File: config.mk
export PLATFORM = asap7
export DESIGN_NAME = subword_dr_seq
export DESIGN_NICKNAME = d
export VERILOG_FILES = /design/src/rtl/subword_dr_seq.sv
export SDC_FILE = /design/constraint.sdc
export NUM_CORES = 2
export LEC_CHECK = 0
export ABC_AREA = 1
export BUFFER_PORTS_ARGS = -buffer_cell BUFx4_ASAP7_75t_R
export CORE_MARGIN = 1.2
export CORE_UTILIZATION = 50
export CORNER = BC
export CTS_BUF_LIST = BUFx8_ASAP7_75t_R
export CTS_CLUSTER_DIAMETER = 40
export DETAILED_ROUTE_END_ITERATION = 10
export GPL_TIMING_DRIVEN = 1
export PLACE_DENSITY = 0.68
export SETUP_SLACK_MARGIN = 20.0
export SLEW_MARGIN = 20
export SYNTH_ARGS = -nofsm -noshare
export SYNTH_HDL_FRONTEND = slang
export SYNTH_HIERARCHICAL = 1
export SYNTH_MINIMUM_KEEP_SIZE = 0
export SYNTH_SLANG_ARGS = --single-unit
File: constraint.sdc
# times in ps, capacitances in fF
create_clock -name Clk -period 1650 [get_ports Clk]
set_input_delay 82.5 -clock Clk [delete_from_list [all_inputs] [get_ports Clk]]
set_output_delay 82.5 -clock Clk [all_outputs]
set_load 0.5 [all_outputs]
File: src/rtl/subword_dr_seq.sv
// ============================================================================
// Module   : subword_dr_seq (with leaf cell Sbox8b)
// Brief    : Dual-rail AES SubWord engine sharing SBOX_COUNT S-box cells over
//            byte groups, with a precharge spacer before every evaluation.
// Options  : define SUBWORD_RAIL_CHECK_EN for the sticky rail-integrity checker
// Revision : 1.0 - initial release
// ============================================================================
`default_nettype none

module Sbox8b #(
    parameter int LAT = 3
) (
    input  logic [7:0] i_t,
    input  logic [7:0] i_f,
    input  logic [1:0] i_multi_cycle,
    input  logic       i_flipflpoindicator,
    output logic [7:0] o_t,
    output logic [7:0] o_f
);
    localparam logic [1:0] c_LAST = 2'(LAT - 1);

    function automatic logic [7:0] f_gmul(input logic [7:0] a, input logic [7:0] b);
        logic [7:0] r;
        logic [7:0] x;
        r = 8'h00;
        x = a;
        for (int i = 0; i < 8; i++) begin
            if (b[i]) r = r ^ x;
            x = {x[6:0], 1'b0} ^ (x[7] ? 8'h1b : 8'h00);
        end
        return r;
    endfunction

    // GF(2^8) inverse as a^254, then the AES affine transform
    function automatic logic [7:0] f_sbox(input logic [7:0] a);
        logic [7:0] p;
        logic [7:0] inv;
        p   = a;
        inv = 8'h01;
        for (int i = 0; i < 7; i++) begin
            p   = f_gmul(p, p);
            inv = f_gmul(inv, p);
        end
        return inv ^ {inv[6:0], inv[7]} ^ {inv[5:0], inv[7:6]} ^
               {inv[4:0], inv[7:5]} ^ {inv[3:0], inv[7:4]} ^ 8'h63;
    endfunction

    logic w_fire;
    assign w_fire = i_flipflpoindicator && (i_multi_cycle == c_LAST);
    assign o_t    = w_fire ? f_sbox(i_t) : 8'h00;
    assign o_f    = w_fire ? ~f_sbox(~i_f) : 8'h00;
endmodule

module subword_dr_seq #(
    parameter int BYTE       = 8,
    parameter int WORD_BYTES = 4,
    parameter int SBOX_COUNT = 2,
    parameter int SBOX_LAT   = 3
) (
    input  logic                       Clk,
    input  logic                       Reset,
    input  logic                       In_Valid,
    output logic                       In_Ready,
    input  logic [BYTE*WORD_BYTES-1:0] In_Word_T,
    input  logic [BYTE*WORD_BYTES-1:0] In_Word_F,
    output logic                       Out_Valid,
    input  logic                       Out_Ready,
    output logic [BYTE*WORD_BYTES-1:0] Out_Word_T,
    output logic [BYTE*WORD_BYTES-1:0] Out_Word_F,
    output logic                       Busy,
    output logic                       Rail_Error
);
    localparam int c_W   = BYTE * WORD_BYTES;
    localparam int c_G   = WORD_BYTES / SBOX_COUNT;
    localparam int c_GW  = BYTE * SBOX_COUNT;
    localparam int c_GIW = (c_G > 1) ? $clog2(c_G) : 1;
    localparam logic [1:0]       c_LAST  = 2'(SBOX_LAT - 1);
    localparam logic [c_GIW-1:0] c_GLAST = c_GIW'(c_G - 1);

    localparam logic [1:0] c_IDLE = 2'd0;
    localparam logic [1:0] c_PRE  = 2'd1;
    localparam logic [1:0] c_EVAL = 2'd2;
    localparam logic [1:0] c_OUT  = 2'd3;

    logic [1:0]       r_state;
    logic [c_GIW-1:0] r_grp;
    logic [1:0]       r_cnt;
    logic [c_W-1:0]   r_in_t, r_in_f, r_res_t, r_res_f;
    logic [c_GW-1:0]  w_grp_t, w_grp_f;
    logic [c_GW-1:0]  w_sbox_in_t, w_sbox_in_f, w_sbox_out_t, w_sbox_out_f;
    logic [1:0]       w_sbox_mc;
    logic             w_sbox_ffi;
    logic             w_accept, w_capture;

    assign In_Ready   = (r_state == c_IDLE);
    assign Busy       = (r_state != c_IDLE);
    assign Out_Valid  = (r_state == c_OUT);
    // Partial results never leave the block
    assign Out_Word_T = Out_Valid ? r_res_t : '0;
    assign Out_Word_F = Out_Valid ? r_res_f : '0;
    assign w_accept   = In_Valid && In_Ready;
    assign w_capture  = (r_state == c_EVAL) && (r_cnt == c_LAST);

    always_comb begin
        w_grp_t = '0;
        w_grp_f = '0;
        for (int g = 0; g < c_G; g++) begin
            if (r_grp == c_GIW'(g)) begin
                w_grp_t = r_in_t[g*c_GW +: c_GW];
                w_grp_f = r_in_f[g*c_GW +: c_GW];
            end
        end
    end

    // Outside EVAL the shared cells see the all-zero spacer
    assign w_sbox_ffi  = (r_state == c_EVAL);
    assign w_sbox_in_t = w_sbox_ffi ? w_grp_t : '0;
    assign w_sbox_in_f = w_sbox_ffi ? w_grp_f : '0;
    assign w_sbox_mc   = w_sbox_ffi ? r_cnt : 2'd0;

    for (genvar gi = 0; gi < SBOX_COUNT; gi++) begin : g_sbox
        Sbox8b #(.LAT(SBOX_LAT)) u_sbox (
            .i_t                 (w_sbox_in_t[gi*BYTE +: BYTE]),
            .i_f                 (w_sbox_in_f[gi*BYTE +: BYTE]),
            .i_multi_cycle       (w_sbox_mc),
            .i_flipflpoindicator (w_sbox_ffi),
            .o_t                 (w_sbox_out_t[gi*BYTE +: BYTE]),
            .o_f                 (w_sbox_out_f[gi*BYTE +: BYTE])
        );
    end

    always_ff @(posedge Clk) begin
        if (Reset) begin
            r_state <= c_IDLE;
            r_grp   <= '0;
            r_cnt   <= 2'd0;
            r_in_t  <= '0;
            r_in_f  <= '0;
            r_res_t <= '0;
            r_res_f <= '0;
        end else begin
            case (r_state)
                c_IDLE: begin
                    if (w_accept) begin
                        r_in_t  <= In_Word_T;
                        r_in_f  <= In_Word_F;
                        r_grp   <= '0;
                        r_state <= c_PRE;
                    end
                end
                c_PRE: begin
                    r_cnt   <= 2'd0;
                    r_state <= c_EVAL;
                end
                c_EVAL: begin
                    if (w_capture) begin
                        for (int g = 0; g < c_G; g++) begin
                            if (r_grp == c_GIW'(g)) begin
                                r_res_t[g*c_GW +: c_GW] <= w_sbox_out_t;
                                r_res_f[g*c_GW +: c_GW] <= w_sbox_out_f;
                            end
                        end
                        r_cnt <= 2'd0;
                        if (r_grp == c_GLAST) begin
                            r_state <= c_OUT;
                        end else begin
                            r_grp   <= r_grp + 1'b1;
                            r_state <= c_PRE;
                        end
                    end else begin
                        r_cnt <= r_cnt + 2'd1;
                    end
                end
                c_OUT: begin
                    if (Out_Ready) begin
                        r_state <= c_IDLE;
                        r_in_t  <= '0;
                        r_in_f  <= '0;
                        r_res_t <= '0;
                        r_res_f <= '0;
                    end
                end
                default: r_state <= c_IDLE;
            endcase
        end
    end

`ifdef SUBWORD_RAIL_CHECK_EN
    logic r_rail_err;
    always_ff @(posedge Clk) begin
        if (Reset) begin
            r_rail_err <= 1'b0;
        end else if (w_accept && (|(In_Word_T ~^ In_Word_F))) begin
            r_rail_err <= 1'b1;
        end else if (w_capture && (|(w_sbox_out_t ~^ w_sbox_out_f))) begin
            r_rail_err <= 1'b1;
        end
    end
    assign Rail_Error = r_rail_err;
`else
    assign Rail_Error = 1'b0;
`endif
endmodule

`default_nettype wire

Word level (Yosys, flattened, before mapping)
Index checks and enable logic that the tools add are counted.
{"block": "totals", "regBits": 133, "wordCells": 1662, "output_inout_bits": 68}
{"block": "op_classes", "add_sub_neg": 2, "bitwise": 780, "n_mux": 847, "eq_ne": 10, "reduce_logical": 14}
{"operator": "8-bit bitwise XOR", "n": 744}
{"operator": "8-bit 2-to-1 mux", "n": 424}
{"operator": "5-bit 2-to-1 mux", "n": 368}
{"operator": "32-bit one-hot mux with 2 select lines", "n": 4}
{"operator": "32-bit 2-to-1 mux", "n": 7}
{"operator": "16-bit 2-to-1 mux", "n": 8}
{"operator": "8-bit NOT", "n": 4}
{"operator": "7-bit 2-to-1 mux", "n": 4}
{"operator": "1-bit NOT (first input constant)", "n": 28}
{"operator": "6-bit 2-to-1 mux", "n": 4}
{"operator": "2-bit 2-to-1 mux", "n": 10}
{"operator": "4-bit 2-to-1 mux", "n": 4}
{"operator": "4-bit NOT", "n": 4}
{"operator": "3-bit 2-to-1 mux", "n": 4}
{"operator": "2-bit nonzero test", "n": 5}
{"operator": "3-bit AND reduction", "n": 3}
{"operator": "2-bit == test (second input constant)", "n": 4}
{"operator": "2-bit one-hot mux with 4 select lines", "n": 1}
{"operator": "4-bit AND reduction", "n": 2}
{"operator": "1-bit 2-to-1 mux", "n": 7}
{"operator": "2-bit != test (second input constant)", "n": 3}
{"operator": "2-bit by 1-bit != test with 1-bit output (second input constant)", "n": 2}
{"operator": "2-bit one-hot mux with 2 select lines", "n": 1}
{"operator": "1-bit logical AND", "n": 3}
{"operator": "5 further kinds", "n": 5}

Depth between registers and ports, before layout
{"block": "depth", "depth_word": 140, "depth_mapped": 83, "ltp_nobuf": 79}

Modules after synthesis
Netlist, hierarchy kept.
{"module": "Sbox8b", "cells_per_inst": 5585, "area_per_inst_um2": 615.349, "n_inst": 2}
{"module": "subword_dr_seq", "cells_per_inst": 902, "area_per_inst_um2": 110.837, "n_inst": 1}

Least setup slack after synthesis
No wires, ideal clock.
{"block": "synth_path", "kind": "flip-flop to flip-flop", "start": "reg r_state[1]", "end": "reg r_res_f[26]", "t_required_ps": 1634.6, "path_stages_with_launch": 71, "n_path_buf": 5, "setup_slack_ps": 113.0, "setup_ps": 15.4, "t_arrival_ps": 1521.6, "cell_sequence": "DFFHQNx1 BUFx12f INVx3 NAND2x1 NOR2x1 BUFx2 AO22x1 BUFx6f XOR2x2 XOR2x2 XOR2x2 XOR2x2 XOR2x2 XOR2x2 OR2x2 AOI21x1 XOR2x2 INVx1 [35 not listed] NOR2x1 XNOR2x2 AOI21x1 NOR2x2 XOR2x1 XOR2x2 XOR2x1 NAND2x1 XOR2x1 XOR2x1 XOR2x2 XOR2x2 XOR2x2 AND2x2 NOR2x2 AND2x2 OAI21x1 NOR2x2"}
{"block": "synth_via", "elab_chain_cells": 136, "word_cells_on_any_way": 407, "classes_between": "6 x eq/ne; 209 x mux; 188 x bitwise; 4 x reduce/logical"}
{"item": "start: declaration", "line": "85", "text": "logic [1:0] r_state;"}
{"item": "start signal: assignment", "line": "134", "text": "r_state <= c_IDLE;"}
{"item": "start signal: assignment", "line": "148", "text": "r_state <= c_PRE;"}
{"item": "start signal: assignment", "line": "153", "text": "r_state <= c_EVAL;"}
{"item": "2-bit == test (*)", "line": "116", "text": "assign w_sbox_ffi = (r_state == c_EVAL);"}
{"item": "16-bit 2-to-1 mux (*)", "line": "118", "text": "assign w_sbox_in_f = w_sbox_ffi ? w_grp_f : '0;"}
{"item": "net w_sbox_in_f[14]", "line": "90", "text": "logic [c_GW-1:0] w_sbox_in_t, w_sbox_in_f, w_sbox_out_t, w_sbox_out_f;"}
{"item": "8-bit NOT (*)", "line": "51", "text": "assign o_f = w_fire ? ~f_sbox(~i_f) : 8'h00;"}
{"item": "8-bit bitwise XOR", "line": "29", "text": "x = {x[6:0], 1'b0} ^ (x[7] ? 8'h1b : 8'h00);"}
{"item": "8-bit bitwise XOR", "line": "28", "text": "if (b[i]) r = r ^ x;"}
{"item": "8-bit 2-to-1 mux", "line": "28"}
{"item": "8-bit bitwise XOR", "line": "28"}
{"item": "[120 not listed]"}
{"item": "8-bit bitwise XOR (3 in a row)", "line": "44", "text": "return inv ^ {inv[6:0], inv[7]} ^ {inv[5:0], inv[7:6]} ^"}
{"item": "8-bit bitwise XOR (*)", "line": "45", "text": "{inv[4:0], inv[7:5]} ^ {inv[3:0], inv[7:4]} ^ 8'h63;"}
{"item": "8-bit NOT (*)", "line": "51"}
{"item": "8-bit 2-to-1 mux (*)", "line": "51"}
{"item": "net w_sbox_out_f[10]", "line": "90"}
{"item": "16-bit 2-to-1 mux (*)", "line": "158", "text": "if (r_grp == c_GIW'(g)) begin"}
{"item": "32-bit 2-to-1 mux (*)", "line": "156", "text": "if (w_capture) begin"}
{"item": "32-bit one-hot mux with 2 select lines (*)", "line": "142", "text": "case (r_state)"}
{"item": "end signal: indexed assignment", "line": "160", "text": "r_res_f[g*c_GW +: c_GW] <= w_sbox_out_f;"}
{"item": "end: declaration", "line": "88", "text": "logic [c_W-1:0] r_in_t, r_in_f, r_res_t, r_res_f;"}
Mark *: on every way through the listed nets, which the timed path passes. The rest lies on a longest branch. The select of a mux whose other input is x is not followed.
A chain may end at the register's enable or synchronous reset.

Final worst setup path
{"block": "layout_path", "start": "reg r_state[1]", "end": "reg r_res_f[23]"}
{"block": "layout_via", "elab_chain_cells": 136, "word_cells_on_any_way": 407, "classes_between": "6 x eq/ne; 209 x mux; 188 x bitwise; 4 x reduce/logical"}
{"item": "2-bit == test (*)", "line": "116"}
{"item": "16-bit 2-to-1 mux (*)", "line": "118"}
{"item": "net w_sbox_in_f[7]", "line": "90"}
{"item": "8-bit NOT (*)", "line": "51"}
{"item": "5-bit 2-to-1 mux", "line": "29"}
{"item": "8-bit bitwise XOR", "line": "29"}
{"item": "8-bit bitwise XOR", "line": "28"}
{"item": "8-bit 2-to-1 mux", "line": "28"}
{"item": "[120 not listed]"}
{"item": "8-bit bitwise XOR (3 in a row)", "line": "44"}
{"item": "8-bit bitwise XOR (*)", "line": "45"}
{"item": "8-bit NOT (*)", "line": "51"}
{"item": "8-bit 2-to-1 mux (*)", "line": "51"}
{"item": "net w_sbox_out_f[7]", "line": "90"}
{"item": "16-bit 2-to-1 mux (*)", "line": "158"}
{"item": "32-bit 2-to-1 mux (*)", "line": "156"}
{"item": "32-bit one-hot mux with 2 select lines (*)", "line": "142"}
Marked as above.

==> out/results.ini <==
[floorplanning]
initial_utilization_pct=50.3
dieArea_um2=2940
ios=136
die_h_um=54.2
die_w_um=54.2
rows=191
core-area_um2=2670

[detailed_routing]
ant_nets=0
drt-total-wl_mm=32.9
drc=0
drt_iter0_drc=1227
vias=103000
drt_first_pass_iters=4
routedWlPerCell_um=2.49
avgViaCountPerCell=7.76

[global_route]
busiest_layer=M2
grt_usage_pct=12.9
grt_max_degree=83
grt_pass1_wl_mm=49.6
m4_usage_pct=1.95
use_m3_pct=28.2
grt_pass1_vias=92900
gr-usage-m2_pct=30.1
grt_overflow=0

[synthesis]
synth_cell_types=37
syn-cell-area_um2=1340
ys_async_sr_fraction_pct=0
synth_fp_nets=12100
ys.flop_type=DFFHQNx1
syn_avg_cell_area_um2=0.111
yosys_warnings=34
yosys-top-cells-count=NAND2x1, NOR2x1, XOR2x2, OAI21x1, AOI21x1
seq_area_frac_synth_pct=2.89
yosysTopAreaCell=XOR2x2
synth.most_common_cell=NAND2x1
synth_top_area_share_pct=19.6
ys_top_cells_by_area=XOR2x2, NAND2x1, OAI21x1
synthCells=12100
ys_seq_elements=133

[clocking]
cts_root_buf=BUFx8
htreeDepth=4
insertion_delay_ps=57
cts_tree=built
path_clk_slew_ps=14
cts_sinks=133
cts_made_buffers=17
clock_path_buffers=2

[worst_setup_path]
setup.worst_path.start=r_state[1]
crit_slowest_cell=DFFHQNx1
reg2reg_from=r_state[1]
cp.depth=71
crit_arrival_ps=1646
crit_family=XOR/XNOR gates
rrSetupSlack_ps=50
cpPeakStageDelay_ps=45
worst-path-buf-inv=8
r2r-end=r_res_f[23]
critPathLaunchType=flop
setup.worst_path.end=r_res_f[23]
cp.required_ps=1696
cp_max_fo=24
path_class=reg -> reg
cpMostUsedCell=XOR2x2
end_kind=flop
rr_worst_depth=71

[placed_design]
hpwl_mm=27.5
portBuffers=134
gp_congestion=0.630
preCtsSetupSlack_ps=-73.9

[sta]
setup_violations=0
grt_setup_unrepaired=no
fin_crit_ps=1600
finalHoldViolations=0
tightest_slew_ps=215
slew_viol_final=0
fin_crit_sh_pct=97.0
worst_hold_slack_ps=43.2
relSlewSlack_pct=32.9
finClkSkew_ps=6.08
fmax_ghz=0.625
layout_setup_ws_ps=49.7

[cells_and_area]
fin_nets=12700
drive_gt1_share_pct=30.2
syn_to_final_growth_pct=6.31
diodes=0

[min_path]
holdPathStages=3
min_from=r_res_t[0]
hp-class=reg -> reg

[run_status]
outcome=completed

[flow_run]
cap_violations=0

## through the flow
step                      area [um^2]  setup TNS [ps]  cells  util, %
after floorplan                  1340               0  12100        -
final                            1430               0  13200     53.5
after detailed placement         1360           -3820  12600     50.8
after CTS                        1380               0  12800     51.6
after global placement           1360           -2746  12600     50.8
after global routing             1430               0  13200     53.5
## cell families (layout without fill, tap and decap cells)
| group | count (synthesis) | in the layout | synth area share, % |
|---|---|---|---|
| compound gates | 3403 | 3404 | 29.2 |
| xor+xnor | 2188 | 2190 | 26.2 |
| buf+inv | 1279 | 1867 | 5.23 |
| flops | 133 | 133 | 2.89 |
| other cells | 1 | 1 | 0.00326 |
| simple gates | 5068 | 5070 | 36.5 |
## registers in the layout, summed over array words and instances (netlist names)
register / cells
r_cnt: 2
r_res_f: 32
r_grp: 1
r_in_f: 32
r_in_t: 32
r_state: 2
r_res_t: 32
## worst min-delay path by stage
stage | endpoint | slack, ps
after floorplan | r_in_f[27] | 42
after global placement | r_res_t[0] | 43
after detailed placement | r_in_t[24] | 43
after CTS | r_res_t[0] | 43
after global routing | r_in_t[24] | 45
final | r_res_t[0] | 43
## timing repair
| item | in CTS | in global routing |
|---|---|---|
| setup endpoints to repair | 64 | 64 |
| setup buffers | 125 | 463 |
| cloned | 1 | 4 |
| resized for setup | 85 | 104 |
| pin swaps | 41 | 138 |
| hold buffers | 0 | 0 |
## layer usage
metal	wire length [um]	up-vias
M1	-	40000
M2	12400	57500
M3	17200	4917
M4	2840	325
M5	441	6
M6	6	2
M7	3	-
## cell usage in the layout, fill, tap and decap left out, types with 98 or more instances in the layout
cell type / instances
NAND2x2: 164
BUFx3: 638
NOR2x1: 1894
NAND2x1: 2071
INVx1: 918
AOI21x1: 1535
AO21x1: 144
AND2x2: 268
XOR2x2: 1640
NOR2x2: 127
OA21x2: 98
BUFx4: 134
NAND3x1: 326
DFFHQNx1: 133
XNOR2x2: 510
NOR3x1: 124
OAI21x1: 1583
## final cells by class
class | count | area, um^2
Clock inverter | 14 | 2.10
Sequential cell | 133 | 38.8
Multi-Input combinational cell | 10700 | 1240
Tie cell | 1 | 0.0437
Clock buffer | 17 | 2.97
Timing Repair Buffer | 834 | 78.8
Inverter | 1002 | 45.4
Tap cell | 575 | 16.8
Fill cell | 14300 | 1240
## worst register-to-register path, delay by kind of cell (launching register included)
family | cells | stage delay [ps]
XOR/XNOR | 19 | 591
AO/OA/AOI/OAI | 14 | 306
buffers and inverters | 8 | 126
flip-flops | 1 | 45
AND/OR/NAND/NOR | 30 | 524
Power is not shown: default switching activity piles up to over one toggle a cycle in this logic, so the estimate is an artifact.
